File: config.mk
export PLATFORM = ihp-sg13g2
export DESIGN_NAME = simd_signed_adder
export DESIGN_NICKNAME = d
export VERILOG_FILES = /design/src/rtl/simd_signed_adder.sv
export SDC_FILE = /design/constraint.sdc
export NUM_CORES = 1
export LEC_CHECK = 0
export BUFFER_PORTS_ARGS = -buffer_cell sg13g2_buf_2
export CAP_MARGIN = 5
export CORE_MARGIN = 24
export CORE_UTILIZATION = 50
export DETAILED_ROUTE_END_ITERATION = 10
export PLACE_DENSITY = 0.7
export SLEW_MARGIN = 20
export SYNTH_ARGS = -nofsm -noshare
export SYNTH_HDL_FRONTEND = slang
export SYNTH_SLANG_ARGS = --single-unit
export TNS_END_PERCENT = 30
File: constraint.sdc
create_clock -name clk -period 2.8 [get_ports clk]
set_clock_uncertainty 0.1 [all_clocks]
set_input_delay 0.28 -clock clk [delete_from_list [all_inputs] [get_ports clk]]
set_output_delay 0.28 -clock clk [all_outputs]
set_load 0.02 [all_outputs]
File: src/rtl/simd_signed_adder.sv
// Two-stage lane-configurable signed adder (1x, 2x or 4x lanes) with valid/ready handshake.
// Build option: define SIMD_SIGNED_ADDER_SAT_EN to clamp overflowing lanes instead of wrapping.
module simd_signed_adder #(
    parameter int WIDTH = 32
) (
    input  logic             clk,
    input  logic             reset,
    input  logic             in_valid,
    output logic             in_ready,
    input  logic [1:0]       mode,
    input  logic [WIDTH-1:0] a,
    input  logic [WIDTH-1:0] b,
    output logic             out_valid,
    input  logic             out_ready,
    output logic [WIDTH-1:0] out,
    output logic [3:0]       ovf
);
    localparam int Q = WIDTH / 4;
    localparam logic [1:0] MODE_ONE  = 2'd0;
    localparam logic [1:0] MODE_TWO  = 2'd1;
    localparam logic [1:0] MODE_FOUR = 2'd2;

    logic             adv1, adv2;
    logic [1:0]       mode_n;
    logic             carry;
    logic [Q:0]       q_sum;
    logic [WIDTH-1:0] sum_c;
    logic [3:0]       sa_c, sb_c;

    logic             s1_valid;
    logic [1:0]       s1_mode;
    logic [WIDTH-1:0] s1_sum;
    logic [3:0]       s1_sa, s1_sb;

    logic [3:0]       qo;
    logic [3:0]       ovf_c;
    logic [WIDTH-1:0] res_c;

    assign adv2     = !out_valid || out_ready;
    assign adv1     = !s1_valid || adv2;
    assign in_ready = adv1 && !reset;

    // Quarter-width adders chained; the chain is cut at every active lane boundary.
    always_comb begin
        mode_n = (mode == 2'd3) ? MODE_ONE : mode;
        carry  = 1'b0;
        q_sum  = '0;
        sum_c  = '0;
        sa_c   = '0;
        sb_c   = '0;
        for (int i = 0; i < 4; i++) begin
            if (mode_n == MODE_FOUR || (i == 2 && mode_n == MODE_TWO))
                carry = 1'b0;
            q_sum = {1'b0, a[i*Q +: Q]} + {1'b0, b[i*Q +: Q]} + {{Q{1'b0}}, carry};
            sum_c[i*Q +: Q] = q_sum[Q-1:0];
            carry   = q_sum[Q];
            sa_c[i] = a[i*Q + Q - 1];
            sb_c[i] = b[i*Q + Q - 1];
        end
    end

    // Overflow computed per quarter; only quarters that are a lane's top are reported.
    always_comb begin
        for (int i = 0; i < 4; i++)
            qo[i] = (s1_sa[i] == s1_sb[i]) && (s1_sum[i*Q + Q - 1] != s1_sa[i]);
        case (s1_mode)
            MODE_TWO:  ovf_c = {2'b00, qo[3], qo[1]};
            MODE_FOUR: ovf_c = qo;
            default:   ovf_c = {3'b000, qo[3]};
        endcase
        res_c = s1_sum;
`ifdef SIMD_SIGNED_ADDER_SAT_EN
        for (int i = 0; i < 4; i++) begin
            int t;
            case (s1_mode)
                MODE_TWO:  t = (i < 2) ? 1 : 3;
                MODE_FOUR: t = i;
                default:   t = 3;
            endcase
            if (qo[t]) begin
                if (i == t)
                    res_c[i*Q +: Q] = s1_sa[t] ? {1'b1, {(Q-1){1'b0}}} : {1'b0, {(Q-1){1'b1}}};
                else
                    res_c[i*Q +: Q] = s1_sa[t] ? {Q{1'b0}} : {Q{1'b1}};
            end
        end
`endif
    end

    always_ff @(posedge clk) begin
        if (reset) begin
            s1_valid  <= 1'b0;
            s1_mode   <= MODE_ONE;
            s1_sum    <= '0;
            s1_sa     <= '0;
            s1_sb     <= '0;
            out_valid <= 1'b0;
            out       <= '0;
            ovf       <= '0;
        end else begin
            if (adv1) begin
                s1_valid <= in_valid;
                if (in_valid) begin
                    s1_mode <= mode_n;
                    s1_sum  <= sum_c;
                    s1_sa   <= sa_c;
                    s1_sb   <= sb_c;
                end
            end
            if (adv2) begin
                out_valid <= s1_valid;
                if (s1_valid) begin
                    out <= res_c;
                    ovf <= ovf_c;
                end
            end
        end
    end
endmodule

==> results of run 1 <==
-- worst min-delay path: stages --
cell and delay (ps):
buf_2 70, inv_1 30, a21oi_1 50
-- through the flow --
| stage | power [mW] | setup WS (ps) |
|---|---|---|
| floorplan | 1.94 | 879 |
| global placement | 2.05 | 572 |
| detailed placement | 2.07 | 491 |
| CTS | 2.78 | 831 |
| global route | 2.88 | 663 |
| finish | 2.76 | 813 |
-- final cells by class --
type,count,area (sq um),share of cell area
clock buffers,17,392,0.0355
tie cells,80,581,0.0525
inverters,15,81.6,0.00739
flip-flops and latches,80,3920,0.355
repair buffers,142,1230,0.111
multi-input cells,515,4850,0.439
-- path summary, 6_finish.rpt --
| kind | startpoint | to | depth (start not counted) |
|---|---|---|---|
| max | a[4] | res_c[31] | 12 |
| min | in_valid | s1_valid | 3 |
| min reg2reg | res_c[28] | res_c[28] | 2 |
| max reg2reg | out_valid | res_c[20] | 9 |
-- cells by family (layout without fill, tap and decap cells) --
family | Yosys count | count (layout) | synth area share
buffers and inverters | 60 | 174 | 0.0575
flip-flops | 80 | 80 | 0.421
AO/OA/AOI/OAI | 158 | 158 | 0.168
other | 1 | 80 | 0.000779
XOR/XNOR | 57 | 57 | 0.0888
AND/OR/NAND/NOR | 300 | 300 | 0.264
-- power by group through the flow --
| stage | sequential [mW] | clock (mW) | combinational (mW) |
|---|---|---|---|
| final | 1.66 | 0.710 | 0.393 |
| after global routing | 1.66 | 0.769 | 0.444 |
| after CTS | 1.66 | 0.726 | 0.393 |
| after detailed placement | 1.68 | 0 | 0.392 |
| after global placement | 1.67 | 0 | 0.379 |
| after floorplan | 1.67 | 0 | 0.267 |
-- cells in the final DEF (no fill, tap or decap), types with 3 or more instances in the layout --
cell type    n
a21oi_1     82
buf_1       34
nor2_1      52
nor4_1       3
buf_8       16
tiehi       80
and3_1       5
a221oi_1    10
buf_2      108
or2_2        3
nand3b_1     3
nor2b_1      3
a21o_1      10
dfrbpq_1    80
and2_1      13
nand2_1    152
inv_1       15
nand2b_1     6
o21ai_1     41
xnor2_1     42
or2_1        5
or3_1        3
a22oi_1     12
nor3_1      21
a21oi_2      3
xor2_1      15
nand3_1     22
-- sequential cells by signal (all words and copies together), names as in the netlist --
register   flops
s1_sa          4
s1_sb          4
out           32
res_c         32
s1_valid       1
s1_mode        2
ovf            4
out_valid      1
-- routing by layer --
metal / part of all wire / up-vias / wire length [microns] / global-route usage
Metal1: - / 2576 / - / -
Metal2: 0.51 / 2116 / 9880 / 0.188
Metal3: 0.46 / 96 / 8870 / 0.127
Metal4: 0.023 / 0 / 449 / 0.000265
Metal5: 0 / - / 0 / 0
==> qor.csv, run 1 <==
stage,metric,value,unit
detailed_routing,firstDrtPassIters,6,
worst_setup_path,crit_slowest_cell,or4_2,
outcome,run_status,finished with violations,
detailed_routing,via_per_inst,5.64,
clock_tree,post-cts-setup-buffer-count,0,
layout,drive_gt1_frac,0.160,
outcome,violations,max-fanout violations,
pwr,power_density,250,mW/mm^2
synth,synthesis.instances,656,
layout,final_core_util,0.613,
global_route,grt-ovfl-total,0,
sta,finalSetupViolations,0,
floorplan,die_height,184,microns
place,place_area,0.0107,sq mm
clock_tree,cts_hold_buf,0,
worst_setup_path,crit_path_end_kind,flop,
synth,yosysMostFrequentCell,nand2_1,
sta,min_period,1990,ps
worst_setup_path,critPathMaxFanout,5,
clock_tree,clk_pin_slew,30,ps
pwr,power.switching,0.541,mW
worst_setup_path,start_kind,input pin,
layout,design_area,0.0111,sq mm
floorplan,taps,0,
sta,drv_slew,0,
pwr,peakVddDrop,5040,uV
clock_tree,clk_latency,330,ps
clock_tree,ctsResizeCount,0,
worst_setup_path,cp.required,2890,ps
floorplan,ios,108,
floorplan,dieArea,0.0340,sq mm
sta,fin_crit_sh,0.710,
floorplan,rows,35,
worst_setup_path,cpPeakStageDelay,290,ps
pwr,power_leakage,478,nW
global_route,grt_pass1_vias,4998,
clock_tree,cts_tree,done,
synth,yosys_most_used_dff,dfrbpq_1,
pwr,power_frac_comb,0.142,
synth,syn_area,0.00931,sq mm
worst_setup_path,crit_chain,buf_2 -> a22oi_1 -> or3_1 -> nand3_1 -> o21ai_1 -> nand4_1 -> nand3_1 -> a221oi_1 -> or4_2 -> a21oi_2 -> nor4_2 -> nor4_2,
worst_setup_path,path_delay_family,simple AND/OR/NAND/NOR gates,
place,gp_congestion,0.532,
detailed_routing,dr.first_iter.drc_count,302,
sta,slew-limit-headroom,0.893,
global_route,grt_max_degree,17,
clock_tree,cts_buffers,17,
pwr,p_int,2.22,mW
detailed_routing,num_vias,4788,
place,dp.cells,832,
floorplan,initial_core_util,0.516,
layout,diodes,0,
floorplan,core,0.0180,sq mm
layout,nets,921,
sta,max_freq,503,MHz
place,portBuffers,107,
layout,final_cells,849,
synth,netlist-cell-type-count,33,
synth,avgSynthCellArea,14.2,sq um
synth,yosysSeqAreaShare,0.421,
clock_tree,htree_levels,4,
clock_tree,clock_sinks,80,
pwr,seq_power_share,0.601,
synth,ys.warnings.count,1,
detailed_routing,wl_per_cell,22.6,microns
global_route,grt_usage,0.0772,
detailed_routing,routed_wl,19200,microns
synth,synth_common_cells,"nand2_1, a21oi_1, dfrbpq_1, nor2_1, xnor2_1",
layout,areaGrowthSynthToFinish,18.7,%
sta,hold_viol_final,0,
worst_setup_path,regToRegSetupSlack,1300,ps
sta,hold_ws,34.0,ps
synth,yosysTopAreaCell,dfrbpq_1,
floorplan,fp.dieW,184,microns
synth,synth-seq-cells,80,
pwr,p_clk_frac,0.257,
clock_tree,cts-root-buf,buf_4,
detailed_routing,drcViolationCount,0,
sta,tightest_slew,268,ps
global_route,grt_pass1_wl,30500,microns
synth,yosys.area.top_type_share,0.421,
worst_setup_path,crit_type,in -> reg,
pwr,swShare,0.196,
layout,fillers,1023,
clock_tree,cts_buffer_depth,2,
synth,synthTopCellsByArea,"dfrbpq_1, nand2_1, a21oi_1, xnor2_1, nor2_1",
hold_path,hp-class,in -> reg,
sta,rsz0062_at_grt,false,
sta,drv_fanout,1,
global_route,grt_antenna_before_repair,0,
worst_setup_path,arrival,2070,ps
place,dp_hpwl,16200,microns
worst_setup_path,cp_num_buf_inv,1,
sta,setup_tns,0,ps
detailed_routing,drt.antenna.violating_nets,0,
run,cap_violations,0,
Note: power is estimated with default switching activity, not from simulation.
==> run 2: changes to the inputs <==
- ABC_AREA: default -> 1
- PLACE_DENSITY: 0.7 -> 0.74
- clock period: 2.8 -> 1.8 ns (I/O delays scaled with it)
==> qor.csv, run 2 <==
stage,metric,value,unit
outcome,run_status,finished with violations,
clock_tree,cts_tree,done,
sta,setup_tns,-10540,ps
global_route,grt_antenna_before_repair,0,
global_route,grt_pass1_wl,29200,microns
sta,finalSetupViolations,18,
floorplan,dieArea,0.0306,sq mm
synth,yosysSeqAreaShare,0.486,
hold_path,hold_start,a[15],
layout,areaGrowthSynthToFinish,40.2,%
clock_tree,htree_levels,4,
worst_setup_path,arrival,2970,ps
synth,ys.warnings.count,1,
clock_tree,cts-root-buf,buf_4,
sta,fin_crit_sh,1.58,
global_route,grt_usage,0.0818,
worst_setup_path,path_common_cell,nand2_2,
place,portBuffers,107,
synth,synthesis.instances,544,
floorplan,rows,32,
worst_setup_path,timing.rr.end,res_c[26],
synth,avgSynthCellArea,14.8,sq um
sta,drv_fanout,1,
clock_tree,clk_pin_slew,30,ps
sta,hold_ws,41.2,ps
layout,final_common_cell,buf_1,
floorplan,initial_core_util,0.527,
global_route,grt_pass1_vias,4670,
pwr,power_density,390,mW/mm^2
layout,final_cell_mix,"buf_1, buf_2, a21oi_1",
worst_setup_path,start_kind,input pin,
synth,netlist-cell-type-count,25,
sta,setup_slack,-1050,ps
sta,tightest_slew,211,ps
sta,hold_viol_final,0,
worst_setup_path,cpPeakStageDelay,130,ps
sta,max_freq,351,MHz
pwr,peakVddDrop,12500,uV
synth,yosys.area.top_type_share,0.486,
worst_setup_path,regToRegSetupSlack,390,ps
global_route,grt_max_degree,17,
synth,yosysMostFrequentCell,a21oi_1,
worst_setup_path,critPathMaxFanout,2,
sta,drv_slew,0,
layout,multi_input_comb_area,0.00363,sq mm
floorplan,fp.dieW,175,microns
worst_setup_path,cp.required,1910,ps
detailed_routing,dr.first_iter.drc_count,195,
global_route,grt-ovfl-total,0,
place,dp_hpwl,14200,microns
floorplan,core,0.0153,sq mm
layout,drive_gt1_frac,0.215,
place,dp_slack,-1330,ps
run,cap_violations,0,
floorplan,ios,108,
layout,diodes,0,
synth,synthTopCellsByArea,"dfrbpq_1, a21oi_1, o21ai_1, nand2_2, xnor2_1",
synth,synth-seq-cells,80,
outcome,violations,"max-fanout violations, negative setup slack",
pwr,power_leakage,323,nW
worst_setup_path,crit_type,in -> reg,
worst_setup_path,cp-endpoint,res_c[31],
worst_setup_path,crit_slowest_cell,o21ai_1,
synth,yosys_most_used_dff,dfrbpq_1,
clock_tree,clk_latency,330,ps
detailed_routing,via_per_inst,4.96,
pwr,power.total,4.42,mW
sta,min_period,2850,ps
floorplan,taps,0,
worst_setup_path,ff2ff_path_depth,8,
worst_setup_path,regToRegStartpoint,out_valid,
layout,fillers,732,
synth,synth_common_cells,"a21oi_1, dfrbpq_1, o21ai_1, inv_1, nand2_1",
clock_tree,cts_buffer_depth,2,
synth,syn_area,0.00807,sq mm
layout,seq_area,0.00392,sq mm
hold_path,hp-class,in -> reg,
sta,rsz0062_at_grt,true,
clock_tree,cts_buffers,17,
worst_setup_path,cp-startpoint,a[0],
layout,final_cells,895,
place,gp_congestion,0.528,
clock_tree,clock_sinks,80,
floorplan,die_height,175,microns
sta,slew-limit-headroom,0.916,
detailed_routing,drt.antenna.violating_nets,0,
place,dp.cells,828,
layout,nets,967,
worst_setup_path,crit_path_end_kind,flop,
synth,yosysTopAreaCell,dfrbpq_1,
detailed_routing,routed_wl,17900,microns
detailed_routing,wl_per_cell,20.0,microns
detailed_routing,num_vias,4440,
detailed_routing,drcViolationCount,0,
detailed_routing,firstDrtPassIters,4,
[run 2: worst min path at each step]
| stage | slack (ps) | depth (start not counted) | end |
|---|---|---|---|
| floorplan | 170 | 2 | out[10] |
| global placement | 170 | 2 | out[20] |
| detailed placement | 180 | 2 | out[12] |
| CTS | 10 | 4 | res_c[0] |
| global route | 30 | 4 | res_c[30] |
| finish | 40 | 4 | s1_sa[1] |
[run 2: stage by stage]
step	area, sq um	utilization
after detailed placement	10300	0.674
after CTS	11400	0.742
after floorplan	8640	-
final	11300	0.738
after global routing	11300	0.738
after global placement	10300	0.674
[run 2: power breakdown]
| part | switching (mW) | internal [mW] |
|---|---|---|
| registers | 0.0451 | 2.57 |
| logic | 0.378 | 0.319 |
| clock network | 0.440 | 0.668 |
| total | 0.862 | 3.55 |
[run 2: what timing repair did]
item,4_1_cts,5_1_grt
endpoints found under the setup margin,16,19
resized for setup,13,16
setup buffers,59,5
pin swaps,1,1
hold buffers,7,0
hold endpoints to repair,9,0
gates cloned,0,0
[run 2: kinds of logic (layout without fill, tap and decap cells)]
kind of cell           after synthesis  after routing  share of synthesized area
AO/OA/AOI/OAI                      176            176                      0.201
flip-flops                          80             80                      0.486
XOR/XNOR                            45             45                     0.0809
buffers and inverters               92            364                     0.0686
other                                1             80                   0.000899
AND/OR/NAND/NOR                    150            150                      0.163
[run 2: layout make-up]
class,count,area share
clock buffer,17,0.0346
inverter,67,0.0324
multi-input combinational,371,0.321
sequential,80,0.346
tie,80,0.0513
timing repair buffer,280,0.215
[run 2: per-layer routing]
layer,track usage,vias up,routed length (microns)
Metal1,-,2454,-
Metal2,0.223,1892,10400
Metal3,0.111,94,6780
Metal4,0.00650,0,752
Metal5,0,-,0
[run 2: worst max-delay path: cells and delay by family]
| family | cells | cell delay, ps |
|---|---|---|
| compound gates | 1 | 130 |
| buf+inv | 2 | 160 |
| simple gates | 47 | 2490 |
==> run 3: changes to the inputs <==
- PLACE_DENSITY: 0.74 -> 0.71
- RECOVER_POWER: default -> 100
- clock period: 1.8 -> 3.5 ns (I/O delays scaled with it)
==> qor.csv, run 3 (synthesis results as in run 2) <==
stage,metric,value,unit
detailed_routing,firstDrtPassIters,4,
sta,fin_crit_sh,0.891,
worst_setup_path,regToRegSetupSlack,1960,ps
worst_setup_path,crit_cells,49,
detailed_routing,drcViolationCount,0,
sta,slew-limit-headroom,0.900,
pwr,power_frac_comb,0.126,
clock_tree,htree_levels,4,
pwr,power_leakage,385,nW
pwr,swShare,0.191,
floorplan,ios,108,
layout,nets,826,
global_route,grt_max_degree,17,
layout,final_cell_mix,"a21oi_1, o21ai_1, dfrbpq_1, tiehi, buf_1",
sta,drv_fanout,1,
worst_setup_path,regToRegStartpoint,out_valid,
sta,drv_slew,0,
worst_setup_path,crit_type,in -> reg,
sta,rsz0062_at_grt,false,
detailed_routing,wl_metal4,191,microns
global_route,grt-ovfl-total,0,
layout,fillers,812,
worst_setup_path,start_kind,input pin,
place,dp.cells,737,
layout,multi_input_comb_area,0.00359,sq mm
clock_tree,clk_latency,330,ps
pwr,power.switching,0.419,mW
pwr,p_int,1.77,mW
place,place_area,0.00966,sq mm
sta,setup_tns,0,ps
worst_setup_path,crit_slowest_cell,o21ai_1,
pwr,peakVddDrop,3830,uV
global_route,grt_usage,0.0677,
sta,min_period,3120,ps
floorplan,fp.dieW,175,microns
sta,tightest_slew,251,ps
detailed_routing,wl_per_cell,19.8,microns
layout,areaGrowthSynthToFinish,23.7,%
hold_path,hp-class,in -> reg,
global_route,grt_pass1_vias,4052,
worst_setup_path,path_delay_family,simple AND/OR/NAND/NOR gates,
worst_setup_path,timing.rr.end,res_c[8],
worst_setup_path,arrival,3240,ps
layout,diodes,0,
global_route,grt_antenna_before_repair,0,
outcome,run_status,finished with violations,
run,cap_violations,0,
worst_setup_path,critPathMaxFanout,3,
clock_tree,post-cts-setup-buffer-count,0,
layout,drive_gt1_frac,0.174,
worst_setup_path,path_common_cell,nand2_2,
floorplan,core,0.0153,sq mm
floorplan,rows,32,
detailed_routing,dr.first_iter.drc_count,191,
layout,final_common_cell,a21oi_1,
floorplan,dieArea,0.0306,sq mm
layout,seq_area,0.00392,sq mm
detailed_routing,wl_metal3,6520,microns
floorplan,taps,0,
pwr,power.total,2.19,mW
pwr,power_density,220,mW/mm^2
worst_setup_path,cp.required,3620,ps
detailed_routing,wl_metal2,8220,microns
global_route,grt_pass1_wl,24100,microns
layout,design_area,0.00998,sq mm
worst_setup_path,cp-endpoint,res_c[31],
clock_tree,cts_buffer_depth,2,
detailed_routing,num_vias,3799,
place,dp_hpwl,12500,microns
worst_setup_path,crit_path_end_kind,flop,
layout,final_cells,754,
floorplan,die_height,175,microns
clock_tree,ctsResizeCount,0,
pwr,p_clk_frac,0.262,
place,portBuffers,107,
pwr,seq_power_share,0.612,
outcome,violations,max-fanout violations,
detailed_routing,routed_wl,14900,microns
worst_setup_path,ff2ff_path_depth,8,
worst_setup_path,cp_num_buf_inv,1,
worst_setup_path,cpPeakStageDelay,160,ps
place,gp_congestion,0.525,
floorplan,initial_core_util,0.527,
detailed_routing,via_per_inst,5.04,
clock_tree,clock_sinks,80,
clock_tree,cts_tree,done,
clock_tree,cts-root-buf,buf_4,
sta,hold_ws,126,ps
clock_tree,cts_buffers,17,
sta,hold_viol_final,0,
sta,max_freq,321,MHz
detailed_routing,drt.antenna.violating_nets,0,
sta,finalSetupViolations,0,
worst_setup_path,cp-startpoint,b[0],
clock_tree,cts_hold_buf,0,
clock_tree,clk_pin_slew,30,ps
-- run 3: worst min path at each step --
| stage | from | end | cells past startpoint |
|---|---|---|---|
| 4_1_cts | in_valid | s1_valid | 3 |
| 3_3_place_gp | out[0] | out[0] | 2 |
| 2_1_floorplan | res_c[10] | out[10] | 2 |
| 6_report | in_valid | s1_valid | 3 |
| 3_5_place_dp | out[28] | out[28] | 2 |
| 5_1_grt | in_valid | s1_valid | 3 |
-- run 3: metrics by stage --
| stage | utilization | setup WS [ps] |
|---|---|---|
| after floorplan | - | 405 |
| after global placement | 0.630 | 125 |
| after detailed placement | 0.630 | 32.8 |
| after CTS | 0.656 | 383 |
| after global routing | 0.651 | 13.5 |
| final | 0.651 | 380 |
-- run 3: tightest hold or removal path: cells and delay by family --
family,cells,cell delay (ps)
AO/OA/AOI/OAI,1,70
buffers and inverters,2,100
-- run 3: final cells by class --
type,count,area share
multi-input combinational,371,0.360
timing repair buffer,139,0.114
clock buffer,17,0.0393
inverter,67,0.0365
tie,80,0.0582
sequential,80,0.393
-- run 3: power groups by stage --
stage	Combinational, mW	Clock (mW)	Sequential [mW]
after floorplan	0.175	0	1.36
after global placement	0.277	0	1.35
after detailed placement	0.283	0	1.35
after CTS	0.284	0.589	1.34
after global routing	0.315	0.627	1.35
final	0.277	0.574	1.34
-- run 3: routing by layer --
metal	part of all wire	up-vias	GRT usage
Metal5	0	-	0
Metal1	-	2172	-
Metal3	0.44	32	0.108
Metal4	0.013	0	0.000722
Metal2	0.55	1595	0.169
